<file path="src/rtl/mips_pkg.sv">
// mips_pkg: shared definitions for the MIPS control path.
// Holds the multicycle FSM state encodings, ALU select codes, opcode and
// funct values, datapath mux select codes, and the control-word struct that
// the multicycle controller decodes from its state.
package mips_pkg;

  // FSM state encodings (also driven on the State debug output)
  localparam logic [3:0] S_FETCH   = 4'd0;
  localparam logic [3:0] S_DECODE  = 4'd1;
  localparam logic [3:0] S_MEMADR  = 4'd2;
  localparam logic [3:0] S_MEMRD   = 4'd3;
  localparam logic [3:0] S_MEMWB   = 4'd4;
  localparam logic [3:0] S_MEMWR   = 4'd5;
  localparam logic [3:0] S_EXECUTE = 4'd6;
  localparam logic [3:0] S_ALUWB   = 4'd7;
  localparam logic [3:0] S_BRANCH  = 4'd8;
  localparam logic [3:0] S_ADDIEX  = 4'd9;
  localparam logic [3:0] S_ADDIWB  = 4'd10;
  localparam logic [3:0] S_JUMP    = 4'd11;

  // ALU select codes
  localparam logic [3:0] ALU_AND = 4'b0000;
  localparam logic [3:0] ALU_OR  = 4'b0001;
  localparam logic [3:0] ALU_ADD = 4'b0010;
  localparam logic [3:0] ALU_SUB = 4'b0110;
  localparam logic [3:0] ALU_SLT = 4'b0111;

  // Opcodes (instruction bits [31:26])
  localparam logic [5:0] OP_RTYPE = 6'd0;
  localparam logic [5:0] OP_J     = 6'd2;
  localparam logic [5:0] OP_BEQ   = 6'd4;
  localparam logic [5:0] OP_ADDI  = 6'd8;
  localparam logic [5:0] OP_LW    = 6'd35;
  localparam logic [5:0] OP_SW    = 6'd43;

  // R-type funct values (instruction bits [5:0])
  localparam logic [5:0] F_ADD = 6'b100000;
  localparam logic [5:0] F_SUB = 6'b100010;
  localparam logic [5:0] F_AND = 6'b100100;
  localparam logic [5:0] F_OR  = 6'b100101;
  localparam logic [5:0] F_SLT = 6'b101010;

  // ALU B-operand select
  localparam logic [1:0] SRCB_REG    = 2'b00;
  localparam logic [1:0] SRCB_FOUR   = 2'b01;
  localparam logic [1:0] SRCB_IMM    = 2'b10;
  localparam logic [1:0] SRCB_IMM_SH = 2'b11;

  // PC source select
  localparam logic [1:0] PC_ALURES = 2'b00;
  localparam logic [1:0] PC_ALUOUT = 2'b01;
  localparam logic [1:0] PC_JUMP   = 2'b10;

  // Per-state control word. pcwrite/branch are internal; they combine with
  // Zero into PCEn at the top level.
  typedef struct packed {
    logic       iord;
    logic       memwrite;
    logic       irwrite;
    logic       regdst;
    logic       mtorfsel;
    logic       rfwe;
    logic       alusrca;
    logic [1:0] alusrcb;
    logic [1:0] pcsrc;
    logic       pcwrite;
    logic       branch;
    logic [3:0] alusel;
    logic       illegal;
  } ctrl_t;

  // True for opcodes the multicycle controller implements.
  function automatic logic is_known_op(input logic [5:0] op);
    return (op == OP_RTYPE) || (op == OP_LW) || (op == OP_SW) ||
           (op == OP_BEQ)   || (op == OP_ADDI) || (op == OP_J);
  endfunction

endpackage

</file>
<file path="src/rtl/alu_dec.sv">
// alu_dec: R-type funct to ALU select decode, shared with the single-cycle
// control path.
// Ports:
//   funct   in  [5:0] instruction bits [5:0]
//   alusel  out [3:0] ALU select code (ALU_AND when funct is unsupported)
//   illegal out       high when funct is not one of ADD/SUB/AND/OR/SLT
module alu_dec
  import mips_pkg::*;
(
  input  logic [5:0] funct,
  output logic [3:0] alusel,
  output logic       illegal
);

  always_comb begin
    alusel  = ALU_AND;
    illegal = 1'b0;
    case (funct)
      F_ADD:   alusel = ALU_ADD;
      F_SUB:   alusel = ALU_SUB;
      F_AND:   alusel = ALU_AND;
      F_OR:    alusel = ALU_OR;
      F_SLT:   alusel = ALU_SLT;
      default: illegal = 1'b1;
    endcase
  end

endmodule

</file>
<file path="src/rtl/multicycle_ctrl.sv">
// multicycle_ctrl: Moore FSM controller for a multicycle MIPS datapath
// (R-type, lw, sw, beq, addi, j).
// Ports:
//   clk, rst              clock; synchronous active-high reset
//   Opcode, funct         instruction fields from the instruction register
//   Zero                  ALU zero flag (used only in BRANCH)
//   MemReady              memory completion strobe
//   IorD .. ALUSrcA       single-bit datapath controls
//   ALUSrcB, PCSrc        datapath mux selects
//   PCEn                  PC load enable = PCWrite | (Branch & Zero)
//   ALUsel                ALU operation select
//   IllegalOp             one-cycle pulse on unsupported opcode/funct
//   State                 current FSM state, for debug
//
// Memory handshake: a memory state (FETCH, MEMRD, MEMWR) presents its access
// for as many cycles as MemReady is low and completes in the first cycle it
// samples MemReady high, including the cycle of entry. MemReady is ignored in
// every other state. With USE_MEM_READY=0 each memory access completes in
// one cycle.
module multicycle_ctrl
  import mips_pkg::*;
#(
  parameter bit USE_MEM_READY = 1'b1
) (
  input  logic       clk,
  input  logic       rst,
  input  logic [5:0] Opcode,
  input  logic [5:0] funct,
  input  logic       Zero,
  input  logic       MemReady,
  output logic       IorD,
  output logic       MemWrite,
  output logic       IRWrite,
  output logic       RegDst,
  output logic       MtoRFSel,
  output logic       RFWE,
  output logic       ALUSrcA,
  output logic [1:0] ALUSrcB,
  output logic [1:0] PCSrc,
  output logic       PCEn,
  output logic [3:0] ALUsel,
  output logic       IllegalOp,
  output logic [3:0] State
);

  logic [3:0] state_q;
  logic [3:0] state_d;
  ctrl_t      ctrl;
  logic       mem_rdy;
  logic       op_ok;
  logic [3:0] rtype_alusel;
  logic       funct_bad;

  assign mem_rdy = USE_MEM_READY ? MemReady : 1'b1;
  assign op_ok   = is_known_op(Opcode);

  alu_dec u_alu_dec (
    .funct   (funct),
    .alusel  (rtype_alusel),
    .illegal (funct_bad)
  );

  always_ff @(posedge clk) begin
    if (rst) state_q <= S_FETCH;
    else     state_q <= state_d;
  end

  // Next-state logic
  always_comb begin
    state_d = S_FETCH;
    case (state_q)
      S_FETCH:   state_d = mem_rdy ? S_DECODE : S_FETCH;
      S_DECODE: begin
        case (Opcode)
          OP_RTYPE:     state_d = S_EXECUTE;
          OP_LW, OP_SW: state_d = S_MEMADR;
          OP_BEQ:       state_d = S_BRANCH;
          OP_ADDI:      state_d = S_ADDIEX;
          OP_J:         state_d = S_JUMP;
          default:      state_d = S_FETCH;
        endcase
      end
      S_MEMADR:  state_d = (Opcode == OP_LW) ? S_MEMRD : S_MEMWR;
      S_MEMRD:   state_d = mem_rdy ? S_MEMWB : S_MEMRD;
      S_MEMWB:   state_d = S_FETCH;
      S_MEMWR:   state_d = mem_rdy ? S_FETCH : S_MEMWR;
      // An unsupported funct abandons the instruction before write-back.
      S_EXECUTE: state_d = funct_bad ? S_FETCH : S_ALUWB;
      S_ALUWB:   state_d = S_FETCH;
      S_BRANCH:  state_d = S_FETCH;
      S_ADDIEX:  state_d = S_ADDIWB;
      S_ADDIWB:  state_d = S_FETCH;
      S_JUMP:    state_d = S_FETCH;
      default:   state_d = S_FETCH;
    endcase
  end

  // Moore output decode; every control not named in a state stays 0.
  always_comb begin
    ctrl = '0;
    case (state_q)
      S_FETCH: begin
        ctrl.alusrcb = SRCB_FOUR;
        ctrl.alusel  = ALU_ADD;
        ctrl.pcsrc   = PC_ALURES;
        // IR and PC load only when the instruction word has arrived.
        ctrl.irwrite = mem_rdy;
        ctrl.pcwrite = mem_rdy;
      end
      S_DECODE: begin
        ctrl.alusrcb = SRCB_IMM_SH;
        ctrl.alusel  = ALU_ADD;
        ctrl.illegal = ~op_ok;
      end
      S_MEMADR: begin
        ctrl.alusrca = 1'b1;
        ctrl.alusrcb = SRCB_IMM;
        ctrl.alusel  = ALU_ADD;
      end
      S_MEMRD: ctrl.iord = 1'b1;
      S_MEMWB: begin
        ctrl.mtorfsel = 1'b1;
        ctrl.rfwe     = 1'b1;
      end
      S_MEMWR: begin
        ctrl.iord     = 1'b1;
        ctrl.memwrite = 1'b1;
      end
      S_EXECUTE: begin
        ctrl.alusrca = 1'b1;
        ctrl.alusrcb = SRCB_REG;
        ctrl.alusel  = rtype_alusel;
        ctrl.illegal = funct_bad;
      end
      S_ALUWB: begin
        ctrl.regdst = 1'b1;
        ctrl.rfwe   = 1'b1;
      end
      S_BRANCH: begin
        ctrl.alusrca = 1'b1;
        ctrl.alusrcb = SRCB_REG;
        ctrl.alusel  = ALU_SUB;
        ctrl.branch  = 1'b1;
        ctrl.pcsrc   = PC_ALUOUT;
      end
      S_ADDIEX: begin
        ctrl.alusrca = 1'b1;
        ctrl.alusrcb = SRCB_IMM;
        ctrl.alusel  = ALU_ADD;
      end
      S_ADDIWB: ctrl.rfwe = 1'b1;
      S_JUMP: begin
        ctrl.pcsrc   = PC_JUMP;
        ctrl.pcwrite = 1'b1;
      end
      default: ;
    endcase
  end

  assign IorD     = ctrl.iord;
  assign RegDst   = ctrl.regdst;
  assign MtoRFSel = ctrl.mtorfsel;
  assign ALUSrcA  = ctrl.alusrca;
  assign ALUSrcB  = ctrl.alusrcb;
  assign PCSrc    = ctrl.pcsrc;
  assign ALUsel   = ctrl.alusel;
  assign State    = state_q;

  // State-changing strobes are suppressed during reset so a reset that lands
  // mid-instruction cannot corrupt memory, registers or the PC.
  assign MemWrite  = ctrl.memwrite & ~rst;
  assign IRWrite   = ctrl.irwrite  & ~rst;
  assign RFWE      = ctrl.rfwe     & ~rst;
  assign IllegalOp = ctrl.illegal  & ~rst;
  assign PCEn      = (ctrl.pcwrite | (ctrl.branch & Zero)) & ~rst;

endmodule

</file>
<file path="config.mk">
export PLATFORM = ihp-sg13g2
export DESIGN_NAME = multicycle_ctrl
export DESIGN_NICKNAME = d
export VERILOG_FILES = /design/src/rtl/mips_pkg.sv /design/src/rtl/alu_dec.sv /design/src/rtl/multicycle_ctrl.sv
export SDC_FILE = /design/constraint.sdc
export NUM_CORES = 1
export LEC_CHECK = 0
export BUFFER_PORTS_ARGS = -buffer_cell sg13g2_buf_1
export CAP_MARGIN = 5
export CORE_AREA = 18 18 81 84
export CTS_CLUSTER_SIZE = 8
export DETAILED_ROUTE_END_ITERATION = 8
export DIE_AREA = 0 0 99 102
export GPL_ROUTABILITY_DRIVEN = 0
export PLACE_DENSITY = 0.67
export SLEW_MARGIN = 15
export SYNTH_ARGS = -nofsm -noshare
export SYNTH_HDL_FRONTEND = slang
export SYNTH_SLANG_ARGS = --single-unit
</file>
<file path="constraint.sdc">
create_clock -name clk -period 1.65 [get_ports clk]
set_clock_uncertainty 0.15 [all_clocks]
set_input_delay 0.33 -clock clk [delete_from_list [all_inputs] [get_ports clk]]
set_output_delay 0.33 -clock clk [all_outputs]
set_load 0.02 [all_outputs]
</file>
## Word-level counts from Yosys, hierarchy flattened

Index checks and enable logic that the tools add are counted.

| operators by class | value |
|---|---|
| reduce and logical (&&, ||, !) cells | 14 |
| equality and inequality tests | 21 |
| mux-type cells | 22 |
| bitwise gates (word level) | 9 |
| add/sub/neg operators | 0 |
| multipliers | 0 |
| shift operators | 0 |
| magnitude comparators | 0 |
| divide/modulo/power cells | 0 |

Operator list:

| kind | number |
|---|---|
| 6-bit == test, second input constant | 7 |
| 4-bit one-hot mux with 7 select lines | 1 |
| 4-bit one-hot mux with 5 select lines | 1 |
| 4-bit by 3-bit == test with 1-bit output, second input constant | 4 |
| 4-bit == test, second input constant | 4 |
| 3-bit 2-to-1 mux | 4 |
| 3-bit one-hot mux with 4 select lines | 1 |
| 4-bit one-hot mux with 3 select lines | 1 |
| 1-bit 2-to-1 mux | 10 |
| 4-bit by 2-bit == test with 1-bit output, second input constant | 2 |
| 4-bit OR reduction | 2 |
| 1-bit bitwise AND | 6 |
| 6-bit by 2-bit == test with 1-bit output, second input constant | 1 |
| 6-bit by 3-bit == test with 1-bit output, second input constant | 1 |
| 6-bit by 4-bit == test with 1-bit output, second input constant | 1 |
| 6-bit zero test | 1 |
| 2-bit one-hot mux with 3 select lines | 1 |
| 2-bit OR reduction | 3 |
| 1-bit logical OR | 5 |
| 5-bit OR reduction | 1 |
| 4-bit by 1-bit == test with 1-bit output, second input constant | 1 |
| 4-bit zero test | 1 |
| 1-bit one-hot mux with 2 select lines | 2 |
| 2-bit one-hot mux with 2 select lines | 1 |
| other kinds (3) | 4 |

| word-level totals | value |
|---|---|
| output and inout bits | 21 |
| input port bits | 16 |
| word-level logic and storage cells | 67 |
| bits in read-only memories | 0 |
| latch bits | 0 |
| memories | 0 |
| flip-flop bits (word level) | 4 |
| RAM bits | 0 |

## Longest topological paths before layout

Gate-level depths: netlist (run 1).

| depth | value |
|---|---|
| depth in word-level cells | 9 |
| depth in mapped cells | 6 |
| mapped depth without buffers | 4 |

## Modules after synthesis

Synthesis (run 1) repeated with hierarchy kept, for this count alone.

| second synthesis, totals | value |
|---|---|
| cells, all modules | 110 |
| area total of the unflattened synthesis | 1215.5 µm² |

Modules (own cells, without submodules):

| module | instances | area an instance (µm²) | sequential area each (µm²) | cells each |
|---|---|---|---|---|
| multicycle_ctrl | 1 | 1081.2 | 196.0 | 96 |
| alu_dec | 1 | 134.3 | 0.0 | 14 |

## Least setup slack after synthesis (run 1)

No wires, ideal clock.

| timing | value |
|---|---|
| kind | reg2out |
| from | register state_q[2] (netlist: State[2]) |
| to | output RFWE |
| slack | 0.256 ns |
| cell stages (with the launch flop) | 6 |
| arrival time | 0.914 ns |
| required time | 1.170 ns |
| path buffers | 1 |
| cells stage by stage | dfrbpq_1 buf_8 nand2b_2 nor3_1 a21oi_1 nor2_1 |

| on the way | value |
|---|---|
| word-level cells in the longest chain between the ends | 4 |
| elaborated cells on any way between the ends | 6 |
| those cells by class | eq/ne: 3; mux: 1; bitwise: 1; reduce/logical: 1 |

Ends and longest elaborated chain:

| item | line | RTL |
|---|---|---|
| start: declaration | multicycle_ctrl.sv:46 | `logic [3:0] state_q;` |
| start signal: assignment | multicycle_ctrl.sv:65 | `else state_q <= state_d;` |
| 4-bit == test / 4-bit by 3-bit == test with 1-bit output (equally long branches) | multicycle_ctrl.sv:101 | `case (state_q)` |
| 3-bit OR reduction (no source line) * | -- |  |
| 1-bit 2-to-1 mux * | multicycle_ctrl.sv:101 |  |
| 1-bit bitwise AND * | multicycle_ctrl.sv:173 | `assign RFWE = ctrl.rfwe & ~rst;` |
| end: declaration | multicycle_ctrl.sv:36 | `output logic RFWE,` |

Every way passes the cells marked *; elsewhere a longest branch is shown, timed or not.

## Final worst setup path (run 1)

| timing | value |
|---|---|
| from | register state_q[1] (netlist: State[1]) |
| to | output ALUsel[2] |

| on the way | value |
|---|---|
| word-level cells in the longest chain between the ends | 3 |
| elaborated cells on any way between the ends | 8 |
| those cells by class | eq/ne: 5; mux: 1; reduce/logical: 2 |

Ends and longest elaborated chain:

| item | line | RTL |
|---|---|---|
| 4-bit by 1-bit == test with 1-bit output (tied with other cells) | multicycle_ctrl.sv:101 |  |
| 4-bit OR reduction (no source line) | -- |  |
| 4-bit one-hot mux with 3 select lines * | multicycle_ctrl.sv:101 |  |
| end: declaration | multicycle_ctrl.sv:41 | `output logic [3:0] ALUsel,` |

Marks and branches as above.

==> results of run 1 <==
cell usage after synthesis:
master / instances / area, um2
nor3_2: 1 / 16.3
nor2b_1: 2 / 18.1
o21ai_1: 9 / 81.6
tielo: 1 / 7.26
nor3_1: 5 / 45.4
nand2b_1: 8 / 72.6
dfrbpq_1: 4 / 196
a21oi_1: 13 / 118
buf_1: 1 / 7.26
a221oi_1: 1 / 14.5
buf_2: 4 / 36.3
buf_8: 1 / 23.6
a21o_1: 1 / 12.7
or4_1: 1 / 14.5
a22oi_1: 3 / 32.5
nor4_1: 3 / 32.7
or3_1: 3 / 38.1
tiehi: 1 / 7.26
and2_1: 2 / 18.1
nand2b_2: 2 / 29.0
nand2_1: 4 / 29.0
nor4_2: 1 / 21.8
nand3_1: 5 / 45.4
nand3b_1: 2 / 25.4
nor2_1: 17 / 123
or2_1: 3 / 27.2
xnor2_1: 2 / 29.0
inv_1: 7 / 38.1
xor2_1: 1 / 14.5
mux2_1: 3 / 54.4
kinds of logic (layout without fill, tap and decap cells):
logic type	after synthesis	after routing	share of synthesized area
buffers and inverters	13	52	0.0856
DFF	4	4	0.159
and+or+nand+nor	59	59	0.453
other	2	5	0.0118
AOI/OAI and AO/OA	27	27	0.211
muxes	3	3	0.0443
xor gates and xnor gates	3	3	0.0354
how the worst min path moves through the flow:
stage / endpoint / cells after the start / from / slack (ns)
final: State[3] / 1 / State[2] / 0.23
after detailed placement: State[3] / 1 / State[2] / 0.22
after floorplan: State[3] / 2 / State[0] / 0.24
after global routing: State[3] / 1 / State[2] / 0.27
after global placement: State[3] / 1 / State[2] / 0.22
after CTS: State[3] / 1 / State[2] / 0.23
worst reg2reg max path: cells and delay by family (launching register included):
kind / cells / stage delay, ns
AND/OR/NAND/NOR: 1 / 0.23
AO/OA/AOI/OAI: 2 / 0.19
flip-flops: 1 / 0.25
buffers and inverters: 2 / 0.27
timing repair:
item / in CTS / in global routing
gates resized for setup: 0 / 1
setup buffers: 0 / 0
setup endpoints to repair: 0 / 1
cell type report:
cell class	instances	share of cell area
clock buffer	3	0.0179
inverter	7	0.0251
multi-input combinational	92	0.602
sequential	4	0.129
tie	5	0.0239
timing repair buffer	42	0.202
where the power goes:
| group | internal [W] | switching (W) | total [W] |
|---|---|---|---|
| Sequential | 0.000134 | 0.00000230 | 0.000136 |
| Combinational | 0.0000270 | 0.0000414 | 0.0000684 |
| Clock | 0.0000353 | 0.0000214 | 0.0000569 |
| Total | 0.000196 | 0.0000651 | 0.000261 |
metal layers:
layer	vias to the layer above	wire length, um	global-route usage	part of all wire
Metal1	464	-	-	-
Metal2	359	1810	0.127	0.55
Metal3	29	1340	0.0624	0.41
Metal4	0	125	0	0.038
Metal5	-	0	0	0
metrics by stage:
stage / hold slack [ns] / power, W / area (um2)
finish: 0.226 / 0.000261 / 1520
global route: 0.269 / 0.000278 / 1520
CTS: 0.227 / 0.000263 / 1520
detailed placement: 0.225 / 0.000205 / 1490
global placement: 0.219 / 0.000203 / 1490
floorplan: 0.237 / 0.000178 / 1250
==> impl_results.md, run 1 <==
- Final worst slack: 0.119 ns
- Initial antenna violation count: 0
- Register area share after synthesis: 0.159
- Crit-path max FO: 8
- Critical path class: reg -> out
- Worst-path cell chain: nand2b_1, nor2_1, nand2b_1, o21ai_1, buf_1
- Clk Latency, worst-skew pair: 0.13 ns
- Total GRT Usage: 0.0457
- Largest net degree at the start of global routing: 9
- Horiz. Die Dim: 99 um
- Most used cell, CP: nand2b_1
- Crit start category: flip-flop
- Vias per inst: 5.57
- Nets@finish: 171
- RSZ-0062 raised after global routing: no
- Register bit total from synthesis: 4
- Max Fclk: 653 MHz
- Max-fanout violation count: 0
- Critical path endpoint: ALUsel[2]
- Tap cells: 0
- Port buffer count: 35
- Initial Utilization: 0.307
- Setup crit end kind: output pin
- Worst vdd ir: 293 uV
- Routed via count: 852
- DRT Wirelength: 3280 um
- Routed WL per cell: 21.4 um
- Initial DRC count: 83
- Clk root buf: buf_2
- Proportion of layout cells with a drive suffix above 1: 0.0523
- Detailed placer's ending HPWL: 2860 um
- Row count: 17
- Sequential Area: 196 um2
- DR DRC count: 0
- Total Neg Setup Slack: 0 ns
- Most common cell after layout, fill and taps aside: buf_1
- Static leakage: 157 nW
- Ys Warns: 1
- Max-capacitance violation count: 0
- Core ar.: 0.00401 mm2
- Clock Tree Buf Depth: 2
- R2R depth: 5
- WP depth: 5
- Die area: 0.0101 mm2
- Fillers: 283
- Delay-heaviest family, CP: simple AND/OR/NAND/NOR gates
- Multi-input logic area: 914 um2
- Worst setup path startpoint: State[1]
- Pre-CTS setup slack: 0.129 ns
- FF-to-FF setup slack: 0.43 ns
- Yosys cell types: 30
- Final period util: 0.928
- Tmin final: 1.53 ns
- Vias in the first global route: 872
- Final ANT Viol Nets: 0
- Headroom to the max-slew limit: 0.927
- Die Ht: 102 um
- Drt pass-1 iters: 4
- Antenna diodes: 0
- CP peak stage delay: 0.26 ns
- Status: finished, final reports clean
- Clk pin slew, worst setup/hold paths: 0.03 ns
- Final hold vios: 0
- Fin cells: 153
- Synth Cell Area: 0.00123 mm2
- CTS Sinks: 4
- R2R Path End: State[2]
- TritonCTS Buffers: 3
- Max FFs per register: 4
- Post-Place Cells: 150
- WP data required: 1.17 ns
- Layout Utilization: 0.379
- Arr. time, crit path: 1.05 ns
- First-pass GRT wire length: 5310 um
- Depth of the CTS H-tree: 1
- Mapped Cells: 111
- GRT overflow: 0
- Hold_buf cts: 0
- Highest-count cells in the layout ignoring fill and taps: buf_1, nor2_1, a21oi_1
- P&R area growth vs syn: 23.5%
- Slew Viols, Final: 0
- Worst-margin pin slew: 0.183 ns
- Hold Crit Class: reg -> reg
- WP buf/inv: 1
- Final setup fails: 0
- Worst r2r src: State[2]
- PwrDens: 172 mW/mm2
- Critical path's slowest cell: dfrbpq_1
- I/O pins: 37
- CTS tree: done
- Avg Cell Area, Syn: 11.1 um2
Note: power is estimated with default switching activity, not from simulation.
==> inputs of run 2 (changes only) <==
--- a/config.mk
+++ b/config.mk
@@ -13,6 +13,7 @@
 export DIE_AREA = 0 0 99 102
 export GPL_ROUTABILITY_DRIVEN = 0
 export PLACE_DENSITY = 0.67
+export SETUP_SLACK_MARGIN = 0.4
 export SLEW_MARGIN = 15
 export SYNTH_ARGS = -nofsm -noshare
 export SYNTH_HDL_FRONTEND = slang
==> impl_results.md, run 2 (synthesis results as in run 1) <==
- GRT overflow: 0 (unchanged)
- Combinational power share: 0.361 (+0.099)
- Die Ht: 102 um (unchanged)
- Initial antenna violation count: 0 (unchanged)
- Min-Delay Endpoint: State[3]
- CTS Sinks: 4 (unchanged)
- Hold Crit Class: in -> reg
- Tap cells: 0 (unchanged)
- Total Neg Setup Slack: 0 ns (unchanged)
- DR DRC count: 0 (unchanged)
- Int Power: 0.000239 W (+22%)
- Worst-margin pin slew: 0.201 ns (+0.0183 ns)
- Worst vdd ir: 916 uV (+210%)
- Final ANT Viol Nets: 0 (unchanged)
- Horiz. Die Dim: 99 um (unchanged)
- I/O pins: 37 (unchanged)
- Die area: 0.0101 mm2 (unchanged)
- Hold Path Stages: 4 (+3)
- Clk root buf: buf_2
- Tmin final: 1.42 ns (-0.110 ns)
- Sw frac: 0.251 (+0.00186)
- DRT Wirelength: 4190 um (+28%)
- Clk pin slew, worst setup/hold paths: 0.03 ns (about the same)
- Max-fanout violation count: 0 (unchanged)
- Final period util: 0.861 (-0.0664)
- Max-capacitance violation count: 0 (unchanged)
- Drt pass-1 iters: 4 (unchanged)
- Most common cell after layout, fill and taps aside: buf_2
- Highest-count cells in the layout ignoring fill and taps: buf_2, buf_1, buf_8
- Core ar.: 0.00401 mm2 (unchanged)
- FF-to-FF setup slack: 0.44 ns (about the same)
- Post-DP Area: 0.00154 mm2 (+3.2%)
- Hold path startpoint: Opcode[5]
- R2R Path End: State[1]
- Clock Tree Buf Depth: 2 (unchanged)
- TritonCTS Buffers: 3 (unchanged)
- Worst r2r src: State[0]
- Depth of the CTS H-tree: 1 (unchanged)
- Headroom to the max-slew limit: 0.920 (-0.00729)
- Crit-path max FO: 3 (-5)
- Setup crit end kind: output pin
- Proportion of layout cells with a drive suffix above 1: 0.416 (+0.363)
- Status: finished, final reports clean
- Max FFs per register: 4 (unchanged)
- Clk Latency, worst-skew pair: 0.14 ns (about the same)
- Row count: 17 (unchanged)
- Static leakage: 134 nW (-15%)
- Final non-filler cell area: 0.00215 mm2 (+41%)
- Port buffer count: 35 (unchanged)
- Vias per inst: 5.60 (+0.58%)
- RSZ-0062 raised after global routing: yes
- P_sw: 0.0000801 W (+23%)
- P&R area growth vs syn: 74.5%
- Max Fclk: 704 MHz (+7.7%)
- Layout Utilization: 0.535 (+0.157)
- CTS tree: done
- Critical path class: in -> out
- Final setup fails: 0 (unchanged)
- Routed via count: 997 (+17%)
- Final hold vios: 0 (unchanged)
- Antenna diodes: 0 (unchanged)
- R2R depth: 7 (+2)
- Fin cells: 178 (+16%)
- Largest net degree at the start of global routing: 9 (unchanged)
- Crit start category: primary input
- Vias in the first global route: 961 (+10%)
- PwrDens: 149 mW/mm2 (-14%)
- Pwr Total: 0.000319 W (+22%)
- Post-Place Cells: 152 (+1.3%)
- First-pass GRT wire length: 6360 um (+20%)
- Initial Utilization: 0.307 (unchanged)
- Routed WL per cell: 23.5 um (+9.9%)
- Fillers: 242 (-14%)
- Clk pwr share: 0.213 (-0.005)
- Detailed placer's ending HPWL: 2970 um (+3.6%)
- Total GRT Usage: 0.0562 (+0.0105)
- Slew Viols, Final: 0 (unchanged)
- Nets@finish: 195 (+14%)
- Initial DRC count: 68 (-18%)
- WP data required: 1.17 ns (about the same)
- Arr. time, crit path: 0.94 ns (-0.11 ns)
- Sequential power share: 0.426 (-0.094)
## run 2: cell types whose count changed in the layout (fill, tap and decap cells not counted), moves of 3 or more
cell and change:
buf_1 -15, buf_2 +23, buf_8 +15, dfrbpq_1 -4, dfrbpq_2 +4, inv_1 -3, nor2_1 -7, nor2_2 +7
nor3_1 -4, nor3_2 +4
## run 2: cell type report
cell class | count | area, um2 | area share
Sequential cell | 4 | 203 | 0.0947
Timing Repair Buffer | 66 | 813 | 0.379
Tie cell | 5 | 36.3 | 0.0169
Clock buffer | 4 | 34.5 | 0.0161
Multi-Input combinational cell | 92 | 1010 | 0.472
Inverter | 7 | 47.2 | 0.0220
## run 2: worst max-delay path by stage
stage,cells after the start,end,slack [ns],startpoint
floorplan,5,RFWE,0.35,State[3]
global placement,6,IllegalOp,0.20,funct[2]
detailed placement,6,IllegalOp,0.17,funct[2]
CTS,6,IllegalOp,0.27,funct[2]
global route,7,ALUsel[0],0.19,funct[2]
finish,7,ALUsel[0],0.23,funct[2]
## run 2: routing by layer
metal | up-vias | track usage | wire length (um)
Metal5 | - | 0 | 0
Metal1 | 515 | - | -
Metal3 | 44 | 0.0702 | 1480
Metal2 | 438 | 0.165 | 2500
Metal4 | 0 | 0 | 208
## run 2: power by group through the flow
stage | logic (W) | clock network (W) | registers [W]
after global routing | 0.000124 | 0.0000765 | 0.000136
after global placement | 0.0000693 | 0 | 0.000136
after detailed placement | 0.0000721 | 0 | 0.000136
after CTS | 0.0000949 | 0.0000697 | 0.000136
final | 0.000115 | 0.0000679 | 0.000136
after floorplan | 0.0000429 | 0 | 0.000137
## run 2: what timing repair did
| item | CTS | global route |
|---|---|---|
| resized for setup | 54 | 29 |
| endpoints found under the setup margin | 16 | 18 |
| hold buffers | 0 | 0 |
| setup buffers | 17 | 5 |
| cloned | 0 | 0 |
| pin swaps | 13 | 17 |
## run 2: stage by stage
stage	setup WS, ns	hold slack [ns]
6_report	0.229	0.278
5_1_grt	0.186	0.302
4_1_cts	0.271	0.314
3_5_place_dp	0.167	0.222
3_3_place_gp	0.197	0.226
2_1_floorplan	0.348	0.237
## run 2: critical path, stage by stage
cell,delay (ns)
buf_16,0.06
buf_8,0.07
nor2_2,0.07
nand3_1,0.09
o21ai_1,0.08
nor2b_1,0.13
buf_2,0.11
==> inputs of run 3 (changes only) <==
--- a/config.mk
+++ b/config.mk
@@ -13,6 +13,7 @@
 export DIE_AREA = 0 0 99 102
 export GPL_ROUTABILITY_DRIVEN = 0
 export PLACE_DENSITY = 0.67
+export REMOVE_ABC_BUFFERS = 1
 export SETUP_SLACK_MARGIN = 0.4
 export SLEW_MARGIN = 15
 export SYNTH_ARGS = -nofsm -noshare
==> impl_results.md, run 3 (synthesis results as in run 1) <==
- Proportion of layout cells with a drive suffix above 1: 0.321 (-0.0947)
- Depth of the CTS H-tree: 1 (unchanged)
- Vias in the first global route: 956 (-0.52%)
- Nets@finish: 208 (+6.7%)
- R2R depth: 10 (+3)
- PwrDens: 144 mW/mm2 (-3.3%)
- CTS tree: done
- Antenna diodes: 0 (unchanged)
- WP data required: 1.17 ns (about the same)
- Vias per inst: 5.56 (-0.68%)
- Worst-path cell chain: nand2b_2, nor2_2, nand2b_1, o21ai_1, buf_2
- Multi-input logic area: 998 um2 (-1.4%)
- DR DRC count: 0 (unchanged)
- Die area: 0.0101 mm2 (unchanged)
- First-pass GRT wire length: 6030 um (-5.1%)
- Total GRT Usage: 0.0541 (-0.00209)
- Most common cell after layout, fill and taps aside: buf_1
- Detailed placer's ending HPWL: 2730 um (-8.0%)
- Clk pin slew, worst setup/hold paths: 0.03 ns (about the same)
- Routed via count: 1057 (+6.0%)
- Clk Latency, worst-skew pair: 0.13 ns (about the same)
- Clock Tree Buf Depth: 2 (unchanged)
- Drt pass-1 iters: 4 (unchanged)
- Worst-margin pin slew: 0.191 ns (-0.00998 ns)
- Tmin final: 1.41 ns (-0.0142 ns)
- GRT overflow: 0 (unchanged)
- Setup crit end kind: output pin
- Final non-filler cell area: 0.00205 mm2 (-4.5%)
- Crit start category: flip-flop
- Critical path class: reg -> out
- FF-to-FF setup slack: 0.29 ns (-0.15 ns)
- Top sig layer: Metal4
- WL Metal2: 2310 um (-7.4%)
- Final setup fails: 0 (unchanged)
- Max-fanout violation count: 0 (unchanged)
- Final period util: 0.853 (-0.00862)
- Worst setup path startpoint: State[0]
- R2R Path End: State[1]
- Clk root buf: buf_2
- Arr. time, crit path: 0.93 ns (about the same)
- Hold_buf cts: 0 (unchanged)
- Critical path's slowest cell: dfrbpq_2
- Core ar.: 0.00401 mm2 (unchanged)
- TritonCTS Buffers: 3 (unchanged)
- Worst vdd ir: 445 uV (-51%)
- Metal3 wire len: 1550 um (+4.8%)
- Total Neg Setup Slack: 0 ns (unchanged)
- Row count: 17 (unchanged)
- Static leakage: 133 nW (-0.54%)
- DRT Wirelength: 4090 um (-2.4%)
- Tap cells: 0 (unchanged)
- Hold Crit Class: reg -> reg
- Critical path endpoint: ALUsel[2]
- Routed WL per cell: 21.5 um (-8.6%)
- Horiz. Die Dim: 99 um (unchanged)
- CTS Sinks: 4 (unchanged)
- Post-DP Area: 0.00148 mm2 (-3.9%)
- Initial DRC count: 98 (+44%)
- Fillers: 258 (+6.6%)
- Final hold vios: 0 (unchanged)
- Slew Viols, Final: 0 (unchanged)
- Metal4 wire len: 223 um (+7.2%)
- CP peak stage delay: 0.22 ns (+0.09 ns)
- Status: finished, final reports clean
- Final ANT Viol Nets: 0 (unchanged)
- Die Ht: 102 um (unchanged)
- Max-capacitance violation count: 0 (unchanged)
- Largest net degree at the start of global routing: 9 (unchanged)
- Initial antenna violation count: 0 (unchanged)
- Crit-path max FO: 5 (+2)
- RSZ-0062 raised after global routing: yes
- Port buffer count: 35 (unchanged)
- Worst r2r src: State[2]
- Sequential Area: 203 um2 (unchanged)
- Highest-count cells in the layout ignoring fill and taps: buf_1, buf_2, nor2_1, a21oi_1, o21ai_1
- Max FFs per register: 4 (unchanged)
- I/O pins: 37 (unchanged)
- Max Fclk: 711 MHz (+1.0%)
- Initial Utilization: 0.307 (unchanged)
- Headroom to the max-slew limit: 0.924 (+0.00398)
- P&R area growth vs syn: 66.7%
## run 3: cell types whose count changed in the layout (fill, tap and decap cells not counted), moves of 2 or more
cell | before | now
buf_8 | 15 | 5
buf_1 | 26 | 48
nand2_2 | 2 | 0
nand2_1 | 2 | 4
## run 3: report_power, final
part | switching, W | total (W) | internal, W
Sequential | 0.00000235 | 0.000137 | 0.000135
Clock | 0.0000233 | 0.0000588 | 0.0000354
Combinational | 0.0000496 | 0.0000988 | 0.0000491
Total | 0.0000753 | 0.000294 | 0.000219
## run 3: through the flow
stage | total power (W) | instances | hold WS, ns | util | worst slack, ns
5_1_grt | 0.000311 | 190 | 0.249 | 0.511 | 0.157
3_3_place_gp | 0.000203 | 148 | 0.223 | 0.368 | 0.177
2_1_floorplan | 0.000176 | 108 | 0.241 | - | 0.167
4_1_cts | 0.000281 | 178 | 0.235 | 0.465 | 0.253
3_5_place_dp | 0.000204 | 148 | 0.227 | 0.368 | 0.153
6_report | 0.000294 | 190 | 0.233 | 0.511 | 0.243
## run 3: worst min-delay path by stage
stage | from | cells past startpoint | slack (ns) | end
floorplan | rst | 1 | 0.24 | State[3]
global placement | State[3] | 2 | 0.22 | State[3]
detailed placement | State[3] | 2 | 0.23 | State[3]
CTS | State[0] | 2 | 0.23 | State[3]
global route | State[2] | 2 | 0.25 | State[3]
finish | State[2] | 2 | 0.23 | State[3]
## run 3: routing by layer
layer,vias to the layer above,global-route usage
Metal5,-,0
Metal4,0,0
Metal3,41,0.0732
Metal2,479,0.151
Metal1,537,-
## run 3: worst max-delay path, delay by kind of cell, from the launching register on
family / cells / cell delay (ns)
compound gates: 1 / 0.10
buf+inv: 1 / 0.12
flops: 1 / 0.22
simple gates: 3 / 0.35
## run 3: repair_timing
action	in CTS	in global routing
pin swaps	13	10
endpoints found under the setup margin	15	17
gates resized for setup	45	18
setup buffers	27	12
## run 3: final cells by class
class                   count  share of cell area
multi-input cells          92               0.487
flip-flops and latches      4              0.0991
repair buffers             79               0.363
clock buffers               3              0.0133
tie cells                   5              0.0177
inverters                   7              0.0204
